Note: the PDK is modified. The flow below ran on ASAP7 with modified .lib files, in which the cells' delays, pin capacitances and power were randomly rescaled. The results are therefore not those of the original ASAP7. The other PDK files (.lef, .gds, wire RC) are unchanged.

<file path="config.mk">
export PLATFORM = asap7
export DESIGN_NAME = axi_llc_tag_lookup
export DESIGN_NICKNAME = d
export VERILOG_FILES = /design/src/rtl/axi_llc_tag_lookup.sv
export SDC_FILE = /design/constraint.sdc
export NUM_CORES = 1
export LEC_CHECK = 0
export BC_NLDM_LIB_FILES = /design/modified/asap7sc7p5t_AO_RVT_FF_nldm_211120.lib /design/modified/asap7sc7p5t_INVBUF_RVT_FF_nldm_220122.lib /design/modified/asap7sc7p5t_OA_RVT_FF_nldm_211120.lib /design/modified/asap7sc7p5t_SIMPLE_RVT_FF_nldm_211120.lib /design/modified/asap7sc7p5t_SEQ_RVT_FF_nldm_220123.lib
export BUFFER_PORTS_ARGS = -buffer_cell BUFx2_ASAP7_75t_R
export CORE_MARGIN = 1.5
export CORE_UTILIZATION = 25
export CORNER = BC
export CTS_CLUSTER_SIZE = 14
export DETAILED_ROUTE_END_ITERATION = 10
export GPL_TIMING_DRIVEN = 0
export PLACE_DENSITY = 0.57
export SYNTH_ARGS = -nofsm -noshare
export SYNTH_HDL_FRONTEND = slang
export SYNTH_SLANG_ARGS = --single-unit
</file>
<file path="constraint.sdc">
# times in ps, capacitances in fF
create_clock -name clk_i -period 318 [get_ports clk_i]
set_input_delay 31.8 -clock clk_i [delete_from_list [all_inputs] [get_ports clk_i]]
set_output_delay 31.8 -clock clk_i [all_outputs]
set_load 1 [all_outputs]
</file>
<file path="src/rtl/axi_llc_tag_lookup.sv">
// -----------------------------------------------------------------------------
// axi_llc_tag_lookup
// Tag-lookup controller in front of the per-way tag SRAMs (one macro per way,
// shared address/data/enable). After reset it clears every entry, then serves
// one lookup at a time.
//
// For each lookup it:
//   - reads all ways in parallel and compares the stored tags,
//   - reports hit/miss, the hit or victim way, and eviction info,
//   - writes back the updated entry: allocate on a miss, set dirty on a write
//     hit to a clean line.
//
// Stored entry layout: {valid, dirty, tag}.
//
// Ports:
//   clk_i, rst_ni        clock, asynchronous active-low reset
//   init_done_o          high once the clear sweep has finished
//   req_*                lookup request (valid/ready, index, tag, write flag)
//   resp_*               lookup result (valid/ready, hit, way, evict, evict tag)
//   sram_req_o           per-way SRAM request
//   sram_we_o            shared write enable
//   sram_addr_o          shared address
//   sram_wdata_o         shared write entry
//   sram_be_o            shared byte enables
//   sram_rdata_i         per-way read data, valid Latency cycles after a read
// -----------------------------------------------------------------------------
module axi_llc_tag_lookup #(
    parameter int unsigned NumLines = 256,
    parameter int unsigned NumWays  = 4,
    parameter int unsigned TagWidth = 20,
    parameter int unsigned Latency  = 1,
    localparam int unsigned IndexWidth = $clog2(NumLines),
    localparam int unsigned EntryWidth = TagWidth + 2,
    localparam int unsigned BeWidth    = (EntryWidth + 7) / 8,
    localparam int unsigned WayWidth   = (NumWays > 1) ? $clog2(NumWays) : 1
) (
    input  logic                                clk_i,
    input  logic                                rst_ni,
    output logic                                init_done_o,
    input  logic                                req_valid_i,
    output logic                                req_ready_o,
    input  logic [IndexWidth-1:0]               req_index_i,
    input  logic [TagWidth-1:0]                 req_tag_i,
    input  logic                                req_write_i,
    output logic                                resp_valid_o,
    input  logic                                resp_ready_i,
    output logic                                resp_hit_o,
    output logic [WayWidth-1:0]                 resp_way_o,
    output logic                                resp_evict_o,
    output logic [TagWidth-1:0]                 resp_evict_tag_o,
    output logic [NumWays-1:0]                  sram_req_o,
    output logic                                sram_we_o,
    output logic [IndexWidth-1:0]               sram_addr_o,
    output logic [EntryWidth-1:0]               sram_wdata_o,
    output logic [BeWidth-1:0]                  sram_be_o,
    input  logic [NumWays-1:0][EntryWidth-1:0]  sram_rdata_i
);

    localparam int unsigned LatWidth = $clog2(Latency + 1);

    localparam logic [2:0] StInit   = 3'd0;
    localparam logic [2:0] StIdle   = 3'd1;
    localparam logic [2:0] StWait   = 3'd2;
    localparam logic [2:0] StResp   = 3'd3;
    localparam logic [2:0] StUpdate = 3'd4;

    logic [2:0]            state_q,     state_d;
    logic [IndexWidth-1:0] sweep_q,     sweep_d;
    logic                  init_done_q, init_done_d;
    logic [LatWidth-1:0]   lat_q,       lat_d;
    logic [IndexWidth-1:0] index_q,     index_d;
    logic [TagWidth-1:0]   tag_q,       tag_d;
    logic                  write_q,     write_d;
    logic                  hit_q,       hit_d;
    logic                  hit_dirty_q, hit_dirty_d;
    logic [WayWidth-1:0]   way_q,       way_d;
    logic                  evict_q,     evict_d;
    logic [TagWidth-1:0]   evict_tag_q, evict_tag_d;
    logic [WayWidth-1:0]   victim_q,    victim_d;

    logic                  lk_hit;
    logic                  lk_dirty;
    logic [WayWidth-1:0]   lk_way;
    logic [EntryWidth-1:0] victim_entry;

    // Tag compare across all ways; the first matching way (lowest index) wins.
    always_comb begin
        lk_hit   = 1'b0;
        lk_dirty = 1'b0;
        lk_way   = '0;
        for (int unsigned w = 0; w < NumWays; w++) begin
            if (!lk_hit && sram_rdata_i[w][EntryWidth-1] &&
                (sram_rdata_i[w][TagWidth-1:0] == tag_q)) begin
                lk_hit   = 1'b1;
                lk_dirty = sram_rdata_i[w][EntryWidth-2];
                lk_way   = WayWidth'(w);
            end
        end
    end

    assign victim_entry = sram_rdata_i[victim_q];

    always_comb begin
        state_d     = state_q;
        sweep_d     = sweep_q;
        init_done_d = init_done_q;
        lat_d       = lat_q;
        index_d     = index_q;
        tag_d       = tag_q;
        write_d     = write_q;
        hit_d       = hit_q;
        hit_dirty_d = hit_dirty_q;
        way_d       = way_q;
        evict_d     = evict_q;
        evict_tag_d = evict_tag_q;
        victim_d    = victim_q;

        req_ready_o  = 1'b0;
        sram_req_o   = '0;
        sram_we_o    = 1'b0;
        sram_addr_o  = '0;
        sram_wdata_o = '0;

        case (state_q)
            StInit: begin
                sram_req_o  = '1;
                sram_we_o   = 1'b1;
                sram_addr_o = sweep_q;
                sweep_d     = sweep_q + 1'b1;
                if (sweep_q == IndexWidth'(NumLines - 1)) begin
                    state_d     = StIdle;
                    init_done_d = 1'b1;
                end
            end
            StIdle: begin
                req_ready_o = 1'b1;
                if (req_valid_i) begin
                    sram_req_o  = '1;
                    sram_addr_o = req_index_i;
                    index_d     = req_index_i;
                    tag_d       = req_tag_i;
                    write_d     = req_write_i;
                    lat_d       = LatWidth'(Latency);
                    state_d     = StWait;
                end
            end
            StWait: begin
                lat_d = lat_q - 1'b1;
                // A count of 1 marks the cycle the read data becomes valid.
                if (lat_q == LatWidth'(1)) begin
                    hit_d       = lk_hit;
                    hit_dirty_d = lk_dirty;
                    way_d       = lk_hit ? lk_way : victim_q;
                    evict_d     = !lk_hit && victim_entry[EntryWidth-1] &&
                                  victim_entry[EntryWidth-2];
                    evict_tag_d = victim_entry[TagWidth-1:0];
                    state_d     = StResp;
                end
            end
            StResp: begin
                if (resp_ready_i) begin
                    if (!hit_q) begin
                        state_d  = StUpdate;
                        victim_d = (victim_q == WayWidth'(NumWays - 1)) ? '0 : victim_q + 1'b1;
                    end else if (write_q && !hit_dirty_q) begin
                        state_d = StUpdate;
                    end else begin
                        state_d = StIdle;
                    end
                end
            end
            StUpdate: begin
                // Both update cases (allocate, write hit) store dirty = write flag.
                sram_req_o         = '0;
                sram_req_o[way_q]  = 1'b1;
                sram_we_o          = 1'b1;
                sram_addr_o        = index_q;
                sram_wdata_o       = {1'b1, write_q, tag_q};
                state_d            = StIdle;
            end
            default: state_d = StInit;
        endcase
    end

    always_ff @(posedge clk_i or negedge rst_ni) begin
        if (!rst_ni) begin
            state_q     <= StInit;
            sweep_q     <= '0;
            init_done_q <= 1'b0;
            lat_q       <= '0;
            index_q     <= '0;
            tag_q       <= '0;
            write_q     <= 1'b0;
            hit_q       <= 1'b0;
            hit_dirty_q <= 1'b0;
            way_q       <= '0;
            evict_q     <= 1'b0;
            evict_tag_q <= '0;
            victim_q    <= '0;
        end else begin
            state_q     <= state_d;
            sweep_q     <= sweep_d;
            init_done_q <= init_done_d;
            lat_q       <= lat_d;
            index_q     <= index_d;
            tag_q       <= tag_d;
            write_q     <= write_d;
            hit_q       <= hit_d;
            hit_dirty_q <= hit_dirty_d;
            way_q       <= way_d;
            evict_q     <= evict_d;
            evict_tag_q <= evict_tag_d;
            victim_q    <= victim_d;
        end
    end

    assign init_done_o      = init_done_q;
    assign resp_valid_o     = (state_q == StResp);
    assign resp_hit_o       = hit_q;
    assign resp_way_o       = way_q;
    assign resp_evict_o     = evict_q;
    assign resp_evict_tag_o = evict_tag_q;
    assign sram_be_o        = '1;

endmodule

</file>
<file path="asap7_excerpts/config.mk">
# From asap7/config.mk (excerpt)
# The design's config.mk overrides what is set with ?=.
export DONT_USE_CELLS          = *x1p*_ASAP7* *xp*_ASAP7*
export DONT_USE_CELLS          += SDF* ICG*
export IO_PLACER_H             ?= M4
export IO_PLACER_V             ?= M5
export PLACE_DENSITY ?= 0.60
export MIN_ROUTING_LAYER       ?= M2
export MIN_CLK_ROUTING_LAYER   ?= M4
export MAX_ROUTING_LAYER       ?= M7
</file>
<file path="asap7_excerpts/tech.lef">
# From asap7/lef/asap7_tech_1x_201209.lef (excerpt)
LAYER M2
  TYPE ROUTING ;
  DIRECTION HORIZONTAL ;
  WIDTH 0.018 ;
  PITCH 0.045 0.036 ;
END M2
LAYER M3
  TYPE ROUTING ;
  DIRECTION VERTICAL ;
  PITCH 0.036 ;
  WIDTH 0.018 ;
END M3
LAYER M4
  TYPE ROUTING ;
  DIRECTION HORIZONTAL ;
  PITCH 0.048 ;
  WIDTH 0.024 ;
END M4
LAYER M5
  TYPE ROUTING ;
  DIRECTION VERTICAL ;
  PITCH 0.048 ;
  WIDTH 0.024 ;
END M5
LAYER M6
  TYPE ROUTING ;
  DIRECTION HORIZONTAL ;
  PITCH 0.064 ;
  WIDTH 0.032 ;
END M6
LAYER M7
  TYPE ROUTING ;
  DIRECTION VERTICAL ;
  PITCH 0.064 ;
  WIDTH 0.032 ;
  TYPE ROUTING ;
  DIRECTION VERTICAL ;
END M7
# From asap7/lef/asap7sc7p5t_28_R_1x_220121a.lef (excerpt)
SITE asap7sc7p5t
  CLASS CORE ;
  SIZE 0.054 BY 0.270 ;
END asap7sc7p5t
</file>
<file path="asap7_excerpts/setRC.tcl">
# From asap7/setRC.tcl (excerpt)
# kohm/um and fF/um, for estimates until the routed wires are extracted.
set_layer_rc -layer M2 -resistance 4.62311E-02 -capacitance 1.84542E-01
set_layer_rc -layer M3 -resistance 3.63251E-02 -capacitance 1.53955E-01
set_layer_rc -layer M4 -resistance 2.03083E-02 -capacitance 1.89434E-01
set_layer_rc -layer M5 -resistance 1.93005E-02 -capacitance 1.71593E-01
set_layer_rc -layer M6 -resistance 1.18619E-02 -capacitance 1.76146E-01
set_layer_rc -layer M7 -resistance 1.25311E-02 -capacitance 1.47030E-01
set_wire_rc -signal -resistance 3.23151E-02 -capacitance 1.73323E-01
set_wire_rc -clock -resistance 5.13971E-02 -capacitance 1.44549E-01
</file>
<file path="asap7_excerpts/modified/cells.lib">
/* modified .lib (not the original values) */
/* An excerpt, not the whole library; the values are the modified ones that the flow read. It holds,
   for a selection of cell families, the type with the most instances after synthesis (run 1). Some
   cells of the worst setup path after layout (run 1) are included. Some of that path's arcs have
   their delay table, with only the index points near the path's slews and loads. Of an arc's
   conditions, only those that set its delay on the path are kept. The other tables are samples, cut
   to their first index points. Units and nominal conditions, the same in each file, are given once.
   Other cells, attributes and tables are omitted. */
/* /design/modified/asap7sc7p5t_AO_RVT_FF_nldm_211120.lib (modified) */
library (asap7sc7p5t_AO_RVT_FF_nldm_211120) {
  delay_model : table_lookup;
  capacitive_load_unit (1,ff);
  leakage_power_unit : "1pW";
  time_unit : "1ps";
  voltage_unit : "1V";
  nom_voltage : 0.77;
  lu_table_template (delay_template_7x7_x1) {
    variable_1 : input_net_transition;
    variable_2 : total_output_net_capacitance;
  }
  power_lut_template (power_template_7x7_x1) {
    variable_1 : input_transition_time;
    variable_2 : total_output_net_capacitance;
  }
  cell (AO21x1_ASAP7_75t_R) {
    area : 0.08748;
    leakage_power () {
      value : 51.6695;
    }
    pin (Y) {
      direction : output;
      function : "(A1 * A2) + (B)";
      timing () {
        related_pin : "A1";
        timing_sense : positive_unate;
        timing_type : combinational;
        cell_fall (delay_template_7x7_x1) {
          index_1 ("10, 20");
          index_2 ("1.44, 2.88, 5.76");
          values ( \
            "18.6496, 22.589, 29.795", \
            "21.6596, 25.6064, 32.818" \
          );
        }
      }
      internal_power () {
        related_pin : "B";
        when : "(!A1 * !A2)";
        rise_power (power_template_7x7_x1) {
          index_1 ("5, 10, 20");
          index_2 ("0.72, 1.44, 2.88");
          values ( \
            "0.0934222, 0.0978173, 0.101629", \
            "0.0889365, 0.092553, 0.096498", \
            "0.08631, 0.0895883, 0.0937545" \
          );
        }
      }
    }
    pin (A1) {
      direction : input;
      capacitance : 0.81221;
    }
    pin (A2) {
      direction : input;
      capacitance : 0.830767;
    }
    pin (B) {
      direction : input;
      capacitance : 0.831147;
    }
  }
}
/* /design/modified/asap7sc7p5t_INVBUF_RVT_FF_nldm_220122.lib (modified) */
library (asap7sc7p5t_INVBUF_RVT_FF_nldm_211120) {
  lu_table_template (delay_template_7x7_x1) {
    variable_1 : input_net_transition;
    variable_2 : total_output_net_capacitance;
  }
  cell (BUFx2_ASAP7_75t_R) {
    area : 0.0729;
    leakage_power () {
      value : 42.6195;
    }
    pin (Y) {
      direction : output;
      function : "A";
    }
    pin (A) {
      direction : input;
      capacitance : 0.559731;
    }
  }
  cell (BUFx6f_ASAP7_75t_R) {
    area : 0.1458;
    pin (Y) {
      direction : output;
      function : "A";
      timing () {
        related_pin : "A";
        timing_sense : positive_unate;
        timing_type : combinational;
        cell_fall (delay_template_7x7_x1) {
          index_1 ("20, 40, 80");
          index_2 ("2.88, 5.76, 11.52");
          values ( \
            "19.0711, 20.9783, 24.1222", \
            "24.1915, 26.2044, 29.4942", \
            "31.3737, 33.5626, 37.1006" \
          );
        }
      }
    }
    pin (A) {
      direction : input;
      capacitance : 1.29317;
    }
  }
  cell (INVx1_ASAP7_75t_R) {
    area : 0.04374;
    leakage_power () {
      value : 13.3726;
    }
    pin (Y) {
      direction : output;
      function : "!A";
      timing () {
        related_pin : "A";
        timing_sense : negative_unate;
        timing_type : combinational;
        cell_rise (delay_template_7x7_x1) {
          index_1 ("5, 10, 20");
          index_2 ("0.72, 1.44, 2.88");
          values ( \
            "8.18542, 11.2978, 17.3924", \
            "10.5148, 13.9481, 20.0152", \
            "13.8113, 18.3718, 25.5581" \
          );
        }
      }
    }
    pin (A) {
      direction : input;
      capacitance : 0.977714;
    }
  }
}
/* /design/modified/asap7sc7p5t_OA_RVT_FF_nldm_211120.lib (modified) */
library (asap7sc7p5t_OA_RVT_FF_nldm_211120) {
  lu_table_template (delay_template_7x7_x1) {
    variable_1 : input_net_transition;
    variable_2 : total_output_net_capacitance;
  }
  cell (OA211x2_ASAP7_75t_R) {
    area : 0.11664;
    leakage_power () {
      value : 47.2441;
    }
    pin (Y) {
      direction : output;
      function : "(A1 * B * C) + (A2 * B * C)";
    }
    pin (A1) {
      direction : input;
      capacitance : 0.714339;
    }
    pin (A2) {
      direction : input;
      capacitance : 0.752953;
    }
    pin (B) {
      direction : input;
      capacitance : 0.576862;
    }
    pin (C) {
      direction : input;
      capacitance : 0.590385;
    }
  }
  cell (OAI21x1_ASAP7_75t_R) {
    area : 0.11664;
    pin (Y) {
      direction : output;
      function : "(!A1 * !A2) + (!B)";
      timing () {
        related_pin : "A1";
        timing_sense : negative_unate;
        timing_type : combinational;
        cell_rise (delay_template_7x7_x1) {
          index_1 ("10, 20");
          index_2 ("0.72, 1.44, 2.88");
          values ( \
            "10.2251, 12.3372, 16.5017", \
            "13.0389, 15.6514, 20.1124" \
          );
        }
      }
    }
    pin (A1) {
      direction : input;
      capacitance : 1.63576;
    }
    pin (A2) {
      direction : input;
      capacitance : 1.42417;
    }
    pin (B) {
      direction : input;
      capacitance : 1.82013;
    }
  }
}
/* /design/modified/asap7sc7p5t_SIMPLE_RVT_FF_nldm_211120.lib (modified) */
library (asap7sc7p5t_SIMPLE_RVT_FF_nldm_250407) {
  lu_table_template (delay_template_7x7) {
    variable_1 : input_net_transition;
    variable_2 : total_output_net_capacitance;
  }
  power_lut_template (power_template_7x7) {
    variable_1 : input_transition_time;
    variable_2 : total_output_net_capacitance;
  }
  cell (AND2x2_ASAP7_75t_R) {
    area : 0.08748;
    cell_leakage_power : 45.6947;
    leakage_power () {
      value : 45.6947;
    }
    pin (Y) {
      direction : output;
      function : "(A * B)";
      timing () {
        related_pin : "A";
        timing_sense : positive_unate;
        timing_type : combinational;
        cell_rise (delay_template_7x7) {
          index_1 ("5, 10, 20");
          index_2 ("1.44, 2.88");
          values ( \
            "14.953, 17.5134", \
            "15.9511, 18.509", \
            "17.7323, 20.3038" \
          );
        }
      }
    }
    pin (A) {
      direction : input;
      capacitance : 0.706909;
    }
    pin (B) {
      direction : input;
      capacitance : 0.721264;
    }
  }
  cell (NAND2x1_ASAP7_75t_R) {
    area : 0.08748;
    cell_leakage_power : 55.4973;
    leakage_power () {
      value : 55.4973;
    }
    pin (Y) {
      direction : output;
      function : "(!A) + (!B)";
      timing () {
        related_pin : "A";
        timing_sense : negative_unate;
        timing_type : combinational;
        cell_rise (delay_template_7x7) {
          index_1 ("5, 10");
          index_2 ("0.72, 1.44");
          values ( \
            "7.83249, 9.85477", \
            "9.48792, 11.5223" \
          );
        }
      }
    }
    pin (A) {
      direction : input;
      capacitance : 1.49978;
    }
    pin (B) {
      direction : input;
      capacitance : 1.50196;
    }
  }
  cell (NOR2x1_ASAP7_75t_R) {
    area : 0.08748;
    cell_leakage_power : 19.7253;
    leakage_power () {
      value : 19.7253;
    }
    pin (Y) {
      direction : output;
      function : "(!A * !B)";
      timing () {
        related_pin : "A";
        timing_sense : negative_unate;
        timing_type : combinational;
        cell_rise (delay_template_7x7) {
          index_1 ("5, 10, 20");
          index_2 ("0.72, 1.44, 2.88");
          values ( \
            "9.6102, 12.2858, 17.519", \
            "11.3364, 14.0974, 19.3568", \
            "13.5603, 16.8522, 22.6962" \
          );
        }
      }
      internal_power () {
        related_pin : "B";
        rise_power (power_template_7x7) {
          index_1 ("5, 10");
          index_2 ("0.72, 1.44");
          values ( \
            "0.332183, 0.33986", \
            "0.323648, 0.330014" \
          );
        }
      }
    }
    pin (A) {
      direction : input;
      capacitance : 1.08944;
    }
    pin (B) {
      direction : input;
      capacitance : 1.10419;
    }
  }
  cell (OR2x2_ASAP7_75t_R) {
    area : 0.08748;
    cell_leakage_power : 60.8754;
    leakage_power () {
      value : 60.8754;
    }
    pin (Y) {
      direction : output;
      function : "(A) + (B)";
    }
    pin (A) {
      direction : input;
      capacitance : 0.809508;
    }
    pin (B) {
      direction : input;
      capacitance : 0.806579;
    }
  }
  cell (OR4x1_ASAP7_75t_R) {
    area : 0.10206;
    pin (Y) {
      direction : output;
      function : "(A) + (B) + (C) + (D)";
      timing () {
        related_pin : "C";
        timing_sense : positive_unate;
        timing_type : combinational;
        cell_fall (delay_template_7x7) {
          index_1 ("10, 20, 40");
          index_2 ("0.72, 1.44, 2.88");
          values ( \
            "30.5672, 33.9527, 39.5102", \
            "32.6523, 36.0335, 41.5913", \
            "36.163, 39.6721, 45.2995" \
          );
        }
      }
      timing () {
        related_pin : "D";
        timing_sense : positive_unate;
        timing_type : combinational;
        cell_fall (delay_template_7x7) {
          index_1 ("10, 20");
          index_2 ("0.72, 1.44");
          values ( \
            "31.0014, 34.3946", \
            "32.7787, 36.1813" \
          );
        }
      }
    }
    pin (A) {
      direction : input;
      capacitance : 0.926271;
    }
    pin (B) {
      direction : input;
      capacitance : 0.865239;
    }
    pin (C) {
      direction : input;
      capacitance : 0.863391;
    }
    pin (D) {
      direction : input;
      capacitance : 0.888925;
    }
  }
  cell (TIEHIx1_ASAP7_75t_R) {
    area : 0.04374;
    cell_leakage_power : 0.492962;
    leakage_power () {
      value : 0.492962;
    }
    pin (H) {
      direction : output;
      function : "1";
    }
  }
  cell (XNOR2x1_ASAP7_75t_R) {
    area : 0.17496;
    pin (Y) {
      direction : output;
      function : "(A * B) + (!A * !B)";
      timing () {
        related_pin : "A";
        timing_sense : positive_unate;
        timing_type : combinational;
        when : "B";
        cell_fall (delay_template_7x7) {
          index_1 ("10, 20");
          index_2 ("0.72, 1.44");
          values ( \
            "20.5061, 22.72", \
            "24.0892, 26.4152" \
          );
        }
      }
    }
    pin (A) {
      direction : input;
      capacitance : 2.13515;
    }
    pin (B) {
      direction : input;
      capacitance : 2.15803;
    }
  }
  cell (XOR2x2_ASAP7_75t_R) {
    area : 0.16038;
    cell_leakage_power : 66.2424;
    leakage_power () {
      value : 66.2424;
    }
    pin (Y) {
      direction : output;
      function : "(A * !B) + (!A * B)";
    }
    pin (A) {
      direction : input;
      capacitance : 1.2647;
    }
    pin (B) {
      direction : input;
      capacitance : 1.37381;
    }
  }
}
/* /design/modified/asap7sc7p5t_SEQ_RVT_FF_nldm_220123.lib (modified) */
library (asap7sc7p5t_SEQ_RVT_FF_nldm_220123) {
  lu_table_template (delay_template_7x7) {
    variable_1 : input_net_transition;
    variable_2 : total_output_net_capacitance;
  }
  power_lut_template (passive_power_template_7x1) {
    variable_1 : input_transition_time;
  }
  cell (DFFASRHQNx1_ASAP7_75t_R) {
    area : 0.37908;
    leakage_power () {
      value : 137.283;
    }
    pin (QN) {
      direction : output;
      function : "IQN";
      timing () {
        related_pin : "CLK";
        timing_sense : non_unate;
        timing_type : rising_edge;
        cell_fall (delay_template_7x7) {
          index_1 ("20, 40");
          index_2 ("0.72, 1.44");
          values ( \
            "58.8338, 64.4744", \
            "64.8099, 70.4458" \
          );
        }
      }
    }
    pin (CLK) {
      direction : input;
      capacitance : 0.49812;
      internal_power () {
        when : "(!D * !RESETN * !SETN * !QN)";
        rise_power (passive_power_template_7x1) {
          index_1 ("5, 10, 20");
          values ( \
            "0.23415, 0.230762, 0.22748" \
          );
        }
      }
    }
    pin (D) {
      direction : input;
      capacitance : 0.617195;
    }
    pin (RESETN) {
      direction : input;
      capacitance : 0.79488;
    }
    pin (SETN) {
      direction : input;
      capacitance : 1.15282;
    }
    ff (IQN,IQNN) {
      clear : "!SETN";
      clocked_on : "CLK";
      next_state : "!D";
      preset : "!RESETN";
    }
  }
}
</file>
Results with the modified .lib:
=== Yosys cells after proc, flatten, opt, wreduce, memory -nomap -nowiden ===
Cells that the tools add are included.

* Add/sub/neg operators: 3
* Mux-type cells: 33
* Equality and inequality tests: 14
* Reductions and logical operators: 25
* Magnitude comparators: 3
* Bitwise gates (word level): 1

{| class="wikitable"
|+ Operators by type and width
! kind !! count
|-
| 20-bit equality test || 4
|-
| 22-bit binary-select mux with 2-bit select || 1
|-
| 22-bit 2-to-1 mux || 2
|-
| 8-bit case mux with 3 select lines || 1
|-
| 3-bit 2-to-1 mux || 6
|-
| 3-bit case mux with 5 select lines || 1
|-
| 1-bit 2-to-1 mux || 13
|-
| 4-bit case mux with 3 select lines || 1
|-
| 1-bit logical AND || 11
|-
| 8-bit by 1-bit adder with 8-bit output, second input constant || 1
|-
| 8-bit equality test, second input constant || 1
|-
| 2-bit 2-to-1 mux || 4
|-
| 8-bit 2-to-1 mux || 1
|-
| 2-bit AND reduction || 4
|-
| 3-bit by 2-bit equality test with 1-bit output, second input constant || 2
|-
| 2-bit by 3-bit less-than comparator with 1-bit output, second input constant || 2
|-
| 2-bit inequality test, second input constant || 3
|-
| 1-bit logical NOT || 5
|-
| 4-bit 2-to-1 mux || 1
|-
| 4-bit AND reduction || 1
|-
| 3-bit by 1-bit equality test with 1-bit output, second input constant || 1
|-
| 3-bit equality test, second input constant || 1
|-
| 3-bit logical NOT || 1
|-
| 3-bit AND reduction || 1
|-
| 10 further kinds || 10
|}

* Logic and storage cells: 92
* Register bits after elaboration: 69
* Input bits: 121
* Output and inout bits: 65

=== Logic depth before layout (Yosys ltp) ===
Gate-level depths: netlist (run 1).

* Word-level depth: 18
* Mapped depth: 8
* Depth with buffers taken out: 7

=== Worst setup path after synthesis (run 1) ===
Ideal clock, no wire load.

* Kind: register to register
* From: register tag_q[17]
* To: register hit_dirty_q
* Cell stages (with the launch flop): 9
* Data arrival time: 280.6 ps
* Setup time: 21.8 ps
* Buffers on the path: 1
* Required time: 296.2 ps
* Period minus slack after synthesis: 302.4 ps
* Path slack: 15.6 ps
* Cells stage by stage: DFFASRHQNx1 BUFx6f XNOR2x1 OR4x1 OR4x1 OR5x2 OA31x2 AO21x1 OAI21x1

* Word-level cells in the longest chain between the ends: 15
* Elaborated cells between the ends (all ways): 21
* Classes of those cells: eq/ne (4); mux (7); reduce/logical (10)

{| class="wikitable"
|+ RTL lines
! element !! RTL line !! RTL
|-
| start: declaration || 72 || <nowiki>logic [TagWidth-1:0] tag_q, tag_d;</nowiki>
|-
| start signal: assignment || 206 || <nowiki>tag_q <= tag_d;</nowiki>
|-
| 20-bit equality test || 93 || <nowiki>(sram_rdata_i[w][TagWidth-1:0] == tag_q)) begin</nowiki>
|-
| 1-bit logical AND || 92 || <nowiki>if (!lk_hit && sram_rdata_i[w][EntryWidth-1] &&</nowiki>
|-
| 1-bit 2-to-1 mux || 92 ||
|-
| 1-bit logical NOT || 92 ||
|-
| 1-bit logical AND (2 in a row) || 92 ||
|-
| 1-bit 2-to-1 mux || 92 ||
|-
| 1-bit logical NOT || 92 ||
|-
| 1-bit logical AND (2 in a row) || 92 ||
|-
| 1-bit 2-to-1 mux || 92 ||
|-
| 1-bit logical NOT || 92 ||
|-
| 1-bit logical AND (2 in a row) || 92 ||
|-
| 1-bit 2-to-1 mux (*) || 92 ||
|-
| end signal: assignment || 209 || <nowiki>hit_dirty_q <= hit_dirty_d;</nowiki>
|-
| end: declaration || 75 || <nowiki>logic hit_dirty_q, hit_dirty_d;</nowiki>
|}

Every way passes the cells marked *; elsewhere a longest branch is shown, timed or not.
A chain may end at the register's enable or synchronous reset.

=== Final worst setup path (run 1) ===
* From: register tag_q[16]
* To: register hit_dirty_q

The elaborated chain is that of the path after synthesis.

=== Use of the excerpt's cells after synthesis (run 1) ===
{| class="wikitable"
|+ Instances and area
! library cell !! count !! area (um^2)
|-
| AO21x1 || 109 || 9.535
|-
| DFFASRHQNx1 || 69 || 26.157
|-
| NOR2x1 || 68 || 5.949
|-
| AND2x2 || 49 || 4.287
|-
| INVx1 || 43 || 1.881
|-
| BUFx2 || 40 || 2.916
|-
| OR2x2 || 25 || 2.187
|-
| OA211x2 || 24 || 2.799
|-
| XOR2x2 || 23 || 3.689
|-
| NAND2x1 || 12 || 1.050
|-
| XNOR2x1 || 10 || 1.750
|-
| OAI21x1 || 9 || 1.050
|-
| OR4x1 || 8 || 0.816
|-
| BUFx6f || 7 || 1.021
|-
| TIEHIx1 || 1 || 0.044
|-
| types not in the excerpt (25) || 113 || 13.778
|-
| all cells || 610 || 78.907
|}

=== Slew, load and delay along the final worst setup path (run 1) ===
With extracted wires. A load is pins plus wire; the timer also models wire resistance, so a delay can differ from the table's value at that load.

* Kind: register to register
* Launch clock arrival: 58.3 ps

{| class="wikitable"
|+ Arc by arc
! library cell !! pins !! transitions !! wire delay to the input (ps) !! slew at the input (ps) !! fanout !! output load (fF) !! arc delay (ps) !! output arrival (ps)
|-
| DFFASRHQNx1 || CLK->QN || rise->fall || 0.0 || 22.2 || 1 || 1.31 || 64.1 || 122.4
|-
| BUFx6f || A->Y || fall->fall || 0.0 || 26.0 || 6 || 11.27 || 24.3 || 146.7
|-
| XNOR2x1 || A->Y || fall->fall || 3.5 || 19.9 || 1 || 1.32 || 26.0 || 176.2
|-
| OR4x1 || C->Y || fall->fall || 0.2 || 16.5 || 1 || 1.21 || 34.1 || 210.5
|-
| OR4x1 || D->Y || fall->fall || 0.2 || 14.8 || 1 || 0.87 || 32.5 || 243.2
|-
| OR5x2 || A->Y || fall->fall || 0.1 || 12.4 || 4 || 4.30 || 47.0 || 290.3
|-
| OA31x2 || B1->Y || fall->fall || 0.6 || 27.1 || 1 || 1.41 || 29.2 || 320.2
|-
| AO21x1 || A1->Y || fall->fall || 0.3 || 11.2 || 1 || 2.03 || 20.5 || 341.0
|-
| OAI21x1 || A1->Y || fall->rise || 0.3 || 14.4 || 1 || 0.91 || 12.1 || 353.3
|}

* Data arrival time: 353.4 ps
* Required time: 357.3 ps
* Path slack: 3.9 ps

Results with the modified .lib:
==> out/metrics.yaml, run 1 <==
status: "complete, no violations"
timing.final.ws_setup_ps: 3.86
syn2layout_area_growth_pct: 38.6
synthesis.area_per_instance_um2: 0.129
post_synth_inst_count: 610
synthesis.yosys.warnings: 1
total_iterations_of_the_first_detailed_routing_run: 4
grt_pass1_vias: 6723
grt_first_pass_wirelength_um: 3980
route.m4.wl_um: 319
layout.cells.most_common_list: "273 x BUFx2, 108 x AO21x1, 72 x TIEHIx1, 69 x DFFASRHQNx1, 68 x NOR2x1"
initial_core_util: 0.254
place_hpwl_um: 2290
io_buffers: 181
irDropWorstVdd_mv: 4.65
nets: 1090
worstPathCellList: "BUFx6f -> XNOR2x1 -> OR4x1 -> OR4x1 -> OR5x2 -> OA31x2 -> AO21x1 -> OAI21x1"
rsz0062_at_grt: "yes"
fin_clk_skew_ps: 3.92
criticalPathCategory: "reg -> reg"
cts.clk_slew.worst_paths_ps: 22
post_synth_num_cell_types: 40
cp.required_ps: 357
area_post_placement_um2: 99.0
drt_drc_violations_left: 0
grt_overflow: 0
async_flop_share: 1.00
maximum_number_of_pins_on_one_net_before_global_route_repair: 70
postSynth.topFlopCell: "DFFASRHQNx1"
wirelength_um: 2820
die-area_um2: 431
post_synth_instance_area_um2: 78.9
timing.final.hold_violations: 0
max_freq_mhz: 3180
worst-endpoint-arrival_ps: 353
floorplan.io_pins: 186
timing.max_slew.rel_slack: 0.800
worst_hold_path_type: "in -> reg"
post_drt_via_cell_ratio: 6.59
static-leakage-power_uw: 0.0331
cp_common_cell: "OR4x1"
synth_seq_cells: 69
power.density_nw_per_um2: 21200
worstSkewPairLatency_ps: 58
wl_m2_um: 1090
crit_buf_inv: 1
setup.worst_path.start_class: "flop"
drt-wirelength-per-cell_um: 2.55
antenna_left: 0
cts_tree: "done"
critPathMaxFanout: 6
post-route-period-util: 0.988
dpl_worst_slack_ps: -19.5
drv_cap: 0
core_region_area_um2: 311
die_x_um: 20.8
timing.final.crit_period_ps: 314
clock_tree.htree_level_count: 3
cts.path.max_buffers: 2
layout-drive-gt1-share: 0.521
timing.critical_path.max_delay_family: "simple AND/OR/NAND/NOR gates"
final.fill_count: 1629
final_core_util: 0.352
grt_util_all_layers: 0.0765
cts_made_buffers: 9
die_height_um: 20.8
final_design_area_no_fill_um2: 109
layout.cells.most_common: "BUFx2"
insertedDiodeCount: 0
worst_pin_slew_ps: 64.1
setup-violations-final: 0
final-max-slew-violation-count: 0
worst_setup_ep_type: "flop"
place_congestion: 0.604
seq_area_frac_synth: 0.331
placement_rows: 65
worst_hold_slack_across_all_endpoints_ps: 3.98
routed-wl-m3_um: 1190
cts.sinks: 69
detailroute.via_count: 7272
stage_delay_of_the_slowest_cell_on_the_critical_path_ps: 64
clk_root_buffer_cell: "BUFx4"
crit_slowest_cell: "DFFASRHQNx1"
initialDrtViolationCount: 137
## repair_timing
action                                  4_1_cts  5_1_grt
hold endpoints to repair                     31       11
setup buffers                                 7       23
endpoints found under the setup margin       33       30
gates resized for setup                      19       13
hold buffers                                 61        3
pin swaps                                     3        2
## tightest hold or removal path: stages
cell and delay (ps):
BUFx2 12, BUFx2 17, NAND2x1 7, AO21x1 15
## through the flow
step / std cells / power (µW) / setup TNS, ps
global route: 1104 / 2430 / -48.2
finish: 1104 / 2320 / 0
floorplan: 681 / 1720 / 0
global placement: 992 / 2040 / -41.9
detailed placement: 992 / 2040 / -42.4
CTS: 1076 / 2280 / -4.17
## cell usage after synthesis (3+ instances only)
cell | count | share of area
AND2x2 | 49 | 0.054
AND3x1 | 10 | 0.011
AND4x1 | 8 | 0.010
AND5x1 | 3 | 0.0044
AO21x1 | 109 | 0.12
AO221x1 | 8 | 0.015
AO22x1 | 4 | 0.0067
AO32x1 | 8 | 0.012
AOI21x1 | 3 | 0.0044
AOI22x1 | 3 | 0.0055
BUFx2 | 40 | 0.037
BUFx3 | 9 | 0.010
BUFx6f | 7 | 0.013
DFFASRHQNx1 | 69 | 0.33
INVx1 | 43 | 0.024
NAND2x1 | 12 | 0.013
NOR2x1 | 68 | 0.075
OA211x2 | 24 | 0.035
OA21x2 | 6 | 0.0078
OA22x2 | 5 | 0.0092
OAI21x1 | 9 | 0.013
OAI22x1 | 7 | 0.013
OR2x2 | 25 | 0.028
OR3x1 | 8 | 0.0089
OR4x1 | 8 | 0.010
OR5x1 | 4 | 0.0059
XNOR2x1 | 10 | 0.022
XNOR2x2 | 17 | 0.035
XOR2x2 | 23 | 0.047
## layout make-up
| type | count | area (µm²) | area share |
|---|---|---|---|
| Buffer | 57 | 5.45 | 0.0499 |
| Sequential cell | 69 | 26.2 | 0.239 |
| Tie cell | 72 | 3.15 | 0.0288 |
| Timing Repair Buffer | 277 | 21.2 | 0.194 |
| Tap cell | 130 | 3.79 | 0.0347 |
| Multi-Input combinational cell | 438 | 45.9 | 0.420 |
| Clock inverter | 6 | 0.394 | 0.00360 |
| Inverter | 45 | 2.06 | 0.0188 |
| Clock buffer | 10 | 1.24 | 0.0113 |
## path summary, 6_finish.rpt
check                              from     endpoint  slack, ps  depth (start not counted)
max in group asynchronous        rst_ni     tag_q[8]        277                          4
min in group asynchronous        rst_ni   state_q[2]         10                          4
hold / removal             resp_ready_i   state_q[1]          4                          4
setup / recovery              tag_q[16]  hit_dirty_q          4                          8
hold reg to reg             init_done_o  init_done_o         57                          1
setup reg to reg              tag_q[16]  hit_dirty_q          4                          8
## per-layer routing
layer | part of all wire | GRT usage
M2 | 0.39 | 0.171
M3 | 0.42 | 0.137
M4 | 0.11 | 0.0297
M5 | 0.077 | 0.0402
M6 | 0 | 0
M7 | 0 | 0
## where the power goes
part           switching [µW]  internal (µW)
sequential               88.3            373
clock                     138           59.5
combinational             993            671
total                    1220           1100
## registers in the layout (all words and copies together), names as in the netlist, 2 cells and up
register,flops
resp_way_o,2
sweep_q,8
resp_evict_tag_o,20
index_q,8
victim_q,2
state_q,3
tag_q,20
## cell families after synthesis
| kind of cell | count (synthesis) | share of synthesized area |
|---|---|---|
| simple gates | 200 | 0.230 |
| compound gates | 188 | 0.248 |
| buf+inv | 102 | 0.0868 |
| flops | 69 | 0.331 |
| xor+xnor | 50 | 0.103 |
| other cells | 1 | 0.000554 |
Power figures use the tool's default switching activity.
==> run 2, diff against run 1 <==
--- a/config.mk
+++ b/config.mk
@@ -13,7 +13,7 @@
 export CTS_CLUSTER_SIZE = 14
 export DETAILED_ROUTE_END_ITERATION = 10
 export GPL_TIMING_DRIVEN = 0
-export PLACE_DENSITY = 0.57
+export PLACE_DENSITY_LB_ADDON = 0.3
 export SYNTH_ARGS = -nofsm -noshare
 export SYNTH_HDL_FRONTEND = slang
 export SYNTH_SLANG_ARGS = --single-unit
Results with the modified .lib:
==> run 2 against run 1 <==
Against the previous run: total power decreased by 1.1%; clock skew increased by 0.21 ps; register-to-register slack about the same; setup slack improved by 0.15 ps; critical path depth unchanged; first-iteration DRC count decreased by 14%.
==> out/metrics.yaml, run 2 (synthesized netlist as in run 1, its figures left out) <==
status: "complete, no violations"
setup-violations-final: 0  # unchanged
drt-wirelength-per-cell_um: 2.60  # +2.1%
floorplan.io_pins: 186  # unchanged
grt_first_pass_wirelength_um: 4080  # +2.5%
placed_cells: 992  # unchanged
p_seq_frac: 0.201  # +0.002
initialDrtViolationCount: 118  # -14%
wirelength_um: 2850  # +1.1%
die_height_um: 20.8  # unchanged
cts.sinks: 69  # unchanged
worst-endpoint-arrival_ps: 353  # about the same
nets: 1080  # -0.92%
io_buffers: 181  # unchanged
post_drt_via_cell_ratio: 6.63  # +0.64%
dpl_worst_slack_ps: -20.7  # -1.17 ps
die_x_um: 20.8  # unchanged
core_region_area_um2: 311  # unchanged
power.density_nw_per_um2: 21300  # +0.44%
layout.cells.most_common: "BUFx2"
final_core_util: 0.346  # -0.00554
cts_made_buffers: 9  # unchanged
timing.final.crit_period_ps: 314  # -0.152 ps
comb_power_share: 0.720  # +0.004
cts_tree: "done"
final-max-slew-violation-count: 0  # unchanged
r2r_slack_ps: 4  # about the same
power.internal_uw: 1070  # -2.8%
finalNonFillerCells: 1094  # -0.91%
clk_root_buffer_cell: "BUFx4"
total_iterations_of_the_first_detailed_routing_run: 4  # unchanged
cts.path.max_buffers: 2  # unchanged
cp.required_ps: 357  # about the same
placement_rows: 65  # unchanged
max_freq_mhz: 3180  # about the same
syn2layout_area_growth_pct: 36.4
clock_power_frac: 0.080  # -0.005
final.fill_count: 1629  # unchanged
layout.cells.most_common_list: "275 x BUFx2, 108 x AO21x1, 72 x TIEHIx1, 69 x DFFASRHQNx1, 68 x NOR2x1"
fin_clk_skew_ps: 4.13  # +0.209 ps
drt_drc_violations_left: 0  # unchanged
initial_core_util: 0.254  # unchanged
grt_pass1_vias: 6663  # -0.89%
worstSkewPairLatency_ps: 58  # about the same
wl_m2_um: 1130  # +3.8%
grt_util_all_layers: 0.0791  # +0.00254
static-leakage-power_uw: 0.0323  # -2.3%
route.m4.wl_um: 318  # -0.31%
worst_setup_ep_type: "flop"
cts.clk_slew.worst_paths_ps: 21  # about the same
final_design_area_no_fill_um2: 108  # -1.6%
rsz0062_at_grt: "yes"
routed-wl-m3_um: 1200  # +1.1%
drv_cap: 0  # unchanged
criticalPathCategory: "reg -> reg"
critPathMaxFanout: 7  # +1
layout-drive-gt1-share: 0.518  # -0.00290
area_post_placement_um2: 99.0  # unchanged
psw_uw: 1220  # +0.31%
timing.final.hold_violations: 0  # unchanged
place_congestion: 0.569  # -5.9%
die-area_um2: 431  # unchanged
detailroute.via_count: 7252  # -0.28%
irDropWorstVdd_mv: 3.73  # -20%
setup.worst_path.start_class: "flop"
worst_hold_path_type: "in -> reg"
post-route-period-util: 0.987  # about the same
antenna_left: 0  # unchanged
timing.max_slew.rel_slack: 0.103  # -0.696
place_hpwl_um: 2280  # -0.15%
post-layout-total-power_uw: 2300  # -1.1%
maximum_number_of_pins_on_one_net_before_global_route_repair: 70  # unchanged
power_switching_share: 0.533  # +0.00773
worst_pin_slew_ps: 287  # +223 ps
clock_tree.htree_level_count: 3  # unchanged
grt_overflow: 0  # unchanged
timing.final.ws_setup_ps: 4.01  # +0.152 ps
insertedDiodeCount: 0  # unchanged
[run 2: cell count changes in the layout (fill, tap and decap cells not counted)]
cell     before  now
BUFx3        45   36
BUFx16f       3    0
BUFx2       273  275
AND3x1       10    9
AND3x2        1    2
BUFx12f       2    1
BUFx5         1    0
BUFx6f        9   10
INVx3         2    3
INVx4         1    2
INVx6         1    0
NAND2x1      12   11
NAND2x2       0    1
[run 2: repair_timing]
item / CTS / global route
pin swaps: 6 / 9
setup endpoints to repair: 35 / 30
setup buffers: 11 / 14
resized for setup: 16 / 5
endpoints found under the hold margin: 31 / 0
hold buffers: 61 / 0
[run 2: worst paths after layout]
| path | startpoint | to | cells past startpoint |
|---|---|---|---|
| worst min register to register | init_done_o | init_done_o | 1 |
| max in group asynchronous | rst_ni | resp_evict_tag_o[2] | 1 |
| worst min-delay path | resp_ready_i | state_q[1] | 4 |
| worst max register to register | tag_q[9] | hit_dirty_q | 8 |
| worst max-delay path | tag_q[9] | hit_dirty_q | 8 |
| min in group asynchronous | rst_ni | index_q[4] | 1 |
[run 2: worst max-delay path: stages, from the launching register on]
cell         delay [ps]
DFFASRHQNx1          64
BUFx6f               25
XNOR2x1              25
OR4x1                33
OR4x1                33
OR5x2                52
OA31x2               29
AO21x1               20
OAI21x1              11
[run 2: final cells by class]
| cell class | count | area, µm² | area share |
|---|---|---|---|
| multi-input combinational | 438 | 46.0 | 0.427 |
| sequential | 69 | 26.2 | 0.243 |
| timing repair buffer | 267 | 19.9 | 0.185 |
| buffer | 57 | 5.25 | 0.0488 |
| tap | 130 | 3.79 | 0.0352 |
| tie | 72 | 3.15 | 0.0293 |
| inverter | 45 | 2.03 | 0.0188 |
| clock buffer | 9 | 0.919 | 0.00853 |
| clock inverter | 7 | 0.467 | 0.00433 |
[run 2: metal layers]
layer / GRT usage / part of all wire
M2: 0.184 / 0.40
M3: 0.138 / 0.42
M4: 0.0319 / 0.11
M5: 0.0370 / 0.068
M6: 0 / 0
M7: 0 / 0
[run 2: through the flow]
step / hold slack [ps] / setup TNS, ps
global route: 3.73 / -5.75
finish: 6.62 / 0
detailed placement: 45.5 / -51.8
global placement: 45.4 / -54.3
CTS: 2.64 / 0
floorplan: 7.46 / 0
[run 2: power groups by stage]
| stage | clock, µW | combinational (µW) | sequential (µW) |
|---|---|---|---|
| floorplan | 0 | 1260 | 462 |
| CTS | 189 | 1630 | 462 |
| finish | 183 | 1650 | 460 |
| detailed placement | 0 | 1570 | 470 |
| global placement | 0 | 1570 | 469 |
| global route | 200 | 1730 | 470 |
==> run 3, diff against run 2 <==
--- a/config.mk
+++ b/config.mk
@@ -13,7 +13,7 @@
 export CTS_CLUSTER_SIZE = 14
 export DETAILED_ROUTE_END_ITERATION = 10
 export GPL_TIMING_DRIVEN = 0
-export PLACE_DENSITY_LB_ADDON = 0.3
+export PLACE_DENSITY_LB_ADDON = 0.12
 export SYNTH_ARGS = -nofsm -noshare
 export SYNTH_HDL_FRONTEND = slang
 export SYNTH_SLANG_ARGS = --single-unit
Results with the modified .lib:
==> run 3 against run 2 <==
Against the previous run: total power is 2.8% higher; critical path type is now reg -> out; largest power group unchanged; hold slack better by 0.53 ps; via count is 0.14% higher; sequential cell count stayed put; critical endpoint is now sram_req_o[2].
==> out/metrics.yaml, run 3 (synthesized netlist as in run 1, its figures left out) <==
wirelength_um: 2920  # +2.6%
worstSkewPairLatency_ps: 59  # about the same
total_iterations_of_the_first_detailed_routing_run: 4  # unchanged
grt_first_pass_wirelength_um: 4070  # -0.32%
final.fill_count: 1682  # +3.3%
clk_root_buffer_cell: "BUFx4"
worst-endpoint-arrival_ps: 280  # -73 ps
setup.worst_path.start: "state_q[1]"
die-area_um2: 431  # unchanged
post_drt_via_cell_ratio: 6.56  # -1.0%
syn2layout_area_growth_pct: 39.3
floorplan.io_pins: 186  # unchanged
placement_rows: 65  # unchanged
fin_clk_skew_ps: 5.03  # +0.903 ps
nets: 1093  # +1.2%
timing.max_slew.rel_slack: 0.803  # +0.700
routed-wl-m3_um: 1220  # +1.8%
rsz0062_at_grt: "yes"
grt_pass1_vias: 6589  # -1.1%
min-delay-start: "req_tag_i[14]"
layout.cells.most_common: "BUFx2"
die_height_um: 20.8  # unchanged
drv_cap: 0  # unchanged
initialDrtViolationCount: 185  # +57%
irDropWorstVdd_mv: 3.88  # +4.0%
worst_hold_path_type: "in -> reg"
setup-violations-final: 0  # unchanged
place_congestion: 0.569  # about the same
cts.sinks: 69  # unchanged
cp.required_ps: 286  # -71 ps
setup.worst_path.start_class: "flop"
maximum_number_of_pins_on_one_net_before_global_route_repair: 70  # unchanged
cts_tree: "done"
worstPathCellList: "INVx1 -> OR3x1 -> INVx2 -> AND2x4 -> AO21x2 -> AO21x1 -> BUFx3"
drt-wirelength-per-cell_um: 2.64  # +1.4%
antenna_left: 0  # unchanged
power.density_nw_per_um2: 21500  # +0.66%
crit_buf_inv: 3  # +2
die_x_um: 20.8  # unchanged
cts.clk_slew.worst_paths_ps: 24  # +2 ps
worst_pin_slew_ps: 63.1  # -224 ps
detailroute.via_count: 7262  # +0.14%
clock_tree.htree_level_count: 3  # unchanged
criticalPathCategory: "reg -> out"
critPathMaxFanout: 5  # -2
cts.path.max_buffers: 2  # unchanged
r2r_start: "tag_q[2]"
timing.final.hold_violations: 0  # unchanged
finalNonFillerCells: 1107  # +1.2%
core_region_area_um2: 311  # unchanged
layout-drive-gt1-share: 0.524  # +0.00642
max_freq_mhz: 3210  # +0.72%
static-leakage-power_uw: 0.0335  # +3.6%
io_buffers: 181  # unchanged
place_hpwl_um: 2320  # +1.5%
crit_slowest_cell: "DFFASRHQNx1"
cts_made_buffers: 9  # unchanged
insertedDiodeCount: 0  # unchanged
post-layout-total-power_uw: 2360  # +2.8%
placed_cells: 992  # unchanged
route.m4.wl_um: 232  # -27%
worst_setup_ep_type: "primary output"
wl_m2_um: 1250  # +9.9%
grt_util_all_layers: 0.0793  # +0.000260
layout.cells.most_common_list: "275 x BUFx2, 108 x AO21x1, 72 x TIEHIx1, 69 x DFFASRHQNx1, 68 x NOR2x1"
status: "complete, no violations"
initial_core_util: 0.254  # unchanged
final-max-slew-violation-count: 0  # unchanged
stage_delay_of_the_slowest_cell_on_the_critical_path_ps: 73  # +9 ps
setup_tns_ps: 0  # unchanged
timing.critical_path.max_delay_family: "flip-flops"
timing.final.crit_period_ps: 312  # -2.24 ps
drt_drc_violations_left: 0  # unchanged
grt_overflow: 0  # unchanged
post-route-period-util: 0.980  # -0.00704
==> run 3: metal layers <==
metal | global-route usage | share of wire | vias to the layer above
M7 | 0 | 0 | -
M5 | 0.0400 | 0.075 | 2
M4 | 0.0275 | 0.079 | 113
M2 | 0.186 | 0.43 | 4040
M3 | 0.139 | 0.42 | 396
M6 | 0 | 0 | 0
M1 | - | - | 2711
==> run 3: per-stage QoR <==
| stage | cell area [µm²] | hold WS, ps | setup WS [ps] | utilization |
|---|---|---|---|---|
| floorplan | 82.0 | 7.46 | 15.6 | - |
| global placement | 99.0 | 45.5 | -18.5 | 0.318 |
| detailed placement | 99.0 | 45.7 | -19.7 | 0.318 |
| CTS | 107 | 0.436 | -4.55 | 0.346 |
| global route | 110 | 1.39 | -7.17 | 0.354 |
| finish | 110 | 7.15 | 6.25 | 0.354 |
==> run 3: repair_timing <==
item,in CTS,in global routing
hold buffers,61,4
hold endpoints to repair,31,14
resized for setup,24,6
setup endpoints to repair,34,36
setup buffers,16,16
pin swaps,3,10
==> run 3: where the power goes <==
group | internal, µW | total (µW) | switching [µW]
clock | 73.1 | 211 | 138
combinational | 675 | 1690 | 1010
sequential | 373 | 463 | 89.7
total | 1120 | 2360 | 1240
==> run 3: worst register-to-register path, delay by kind of cell (launching register included) <==
kind	cells	stage delay [ps]
AOI/OAI and AO/OA	4	83
and+or+nand+nor	3	121
buffers and inverters	1	28
DFF	1	62
==> run 3: final timing paths <==
check | to | slack [ps] | depth (start not counted)
setup / recovery | sram_req_o[2] | 6 | 7
hold / removal | tag_q[14] | 7 | 4
setup reg to reg | hit_dirty_q | 6 | 8
hold reg to reg | init_done_o | 56 | 1
max in group asynchronous | tag_q[8] | 267 | 4
min in group asynchronous | resp_evict_tag_o[19] | 14 | 4
==> run 3: area by class of cell <==
type / instances / area [µm²] / share of cell area
tap: 130 / 3.79 / 0.0345
sequential: 69 / 26.2 / 0.238
multi-input combinational: 438 / 46.0 / 0.418
buffer: 57 / 5.45 / 0.0496
clock buffer: 12 / 1.55 / 0.0141
tie: 72 / 3.15 / 0.0286
inverter: 45 / 2.03 / 0.0184
clock inverter: 4 / 0.306 / 0.00279
timing repair buffer: 280 / 21.5 / 0.196
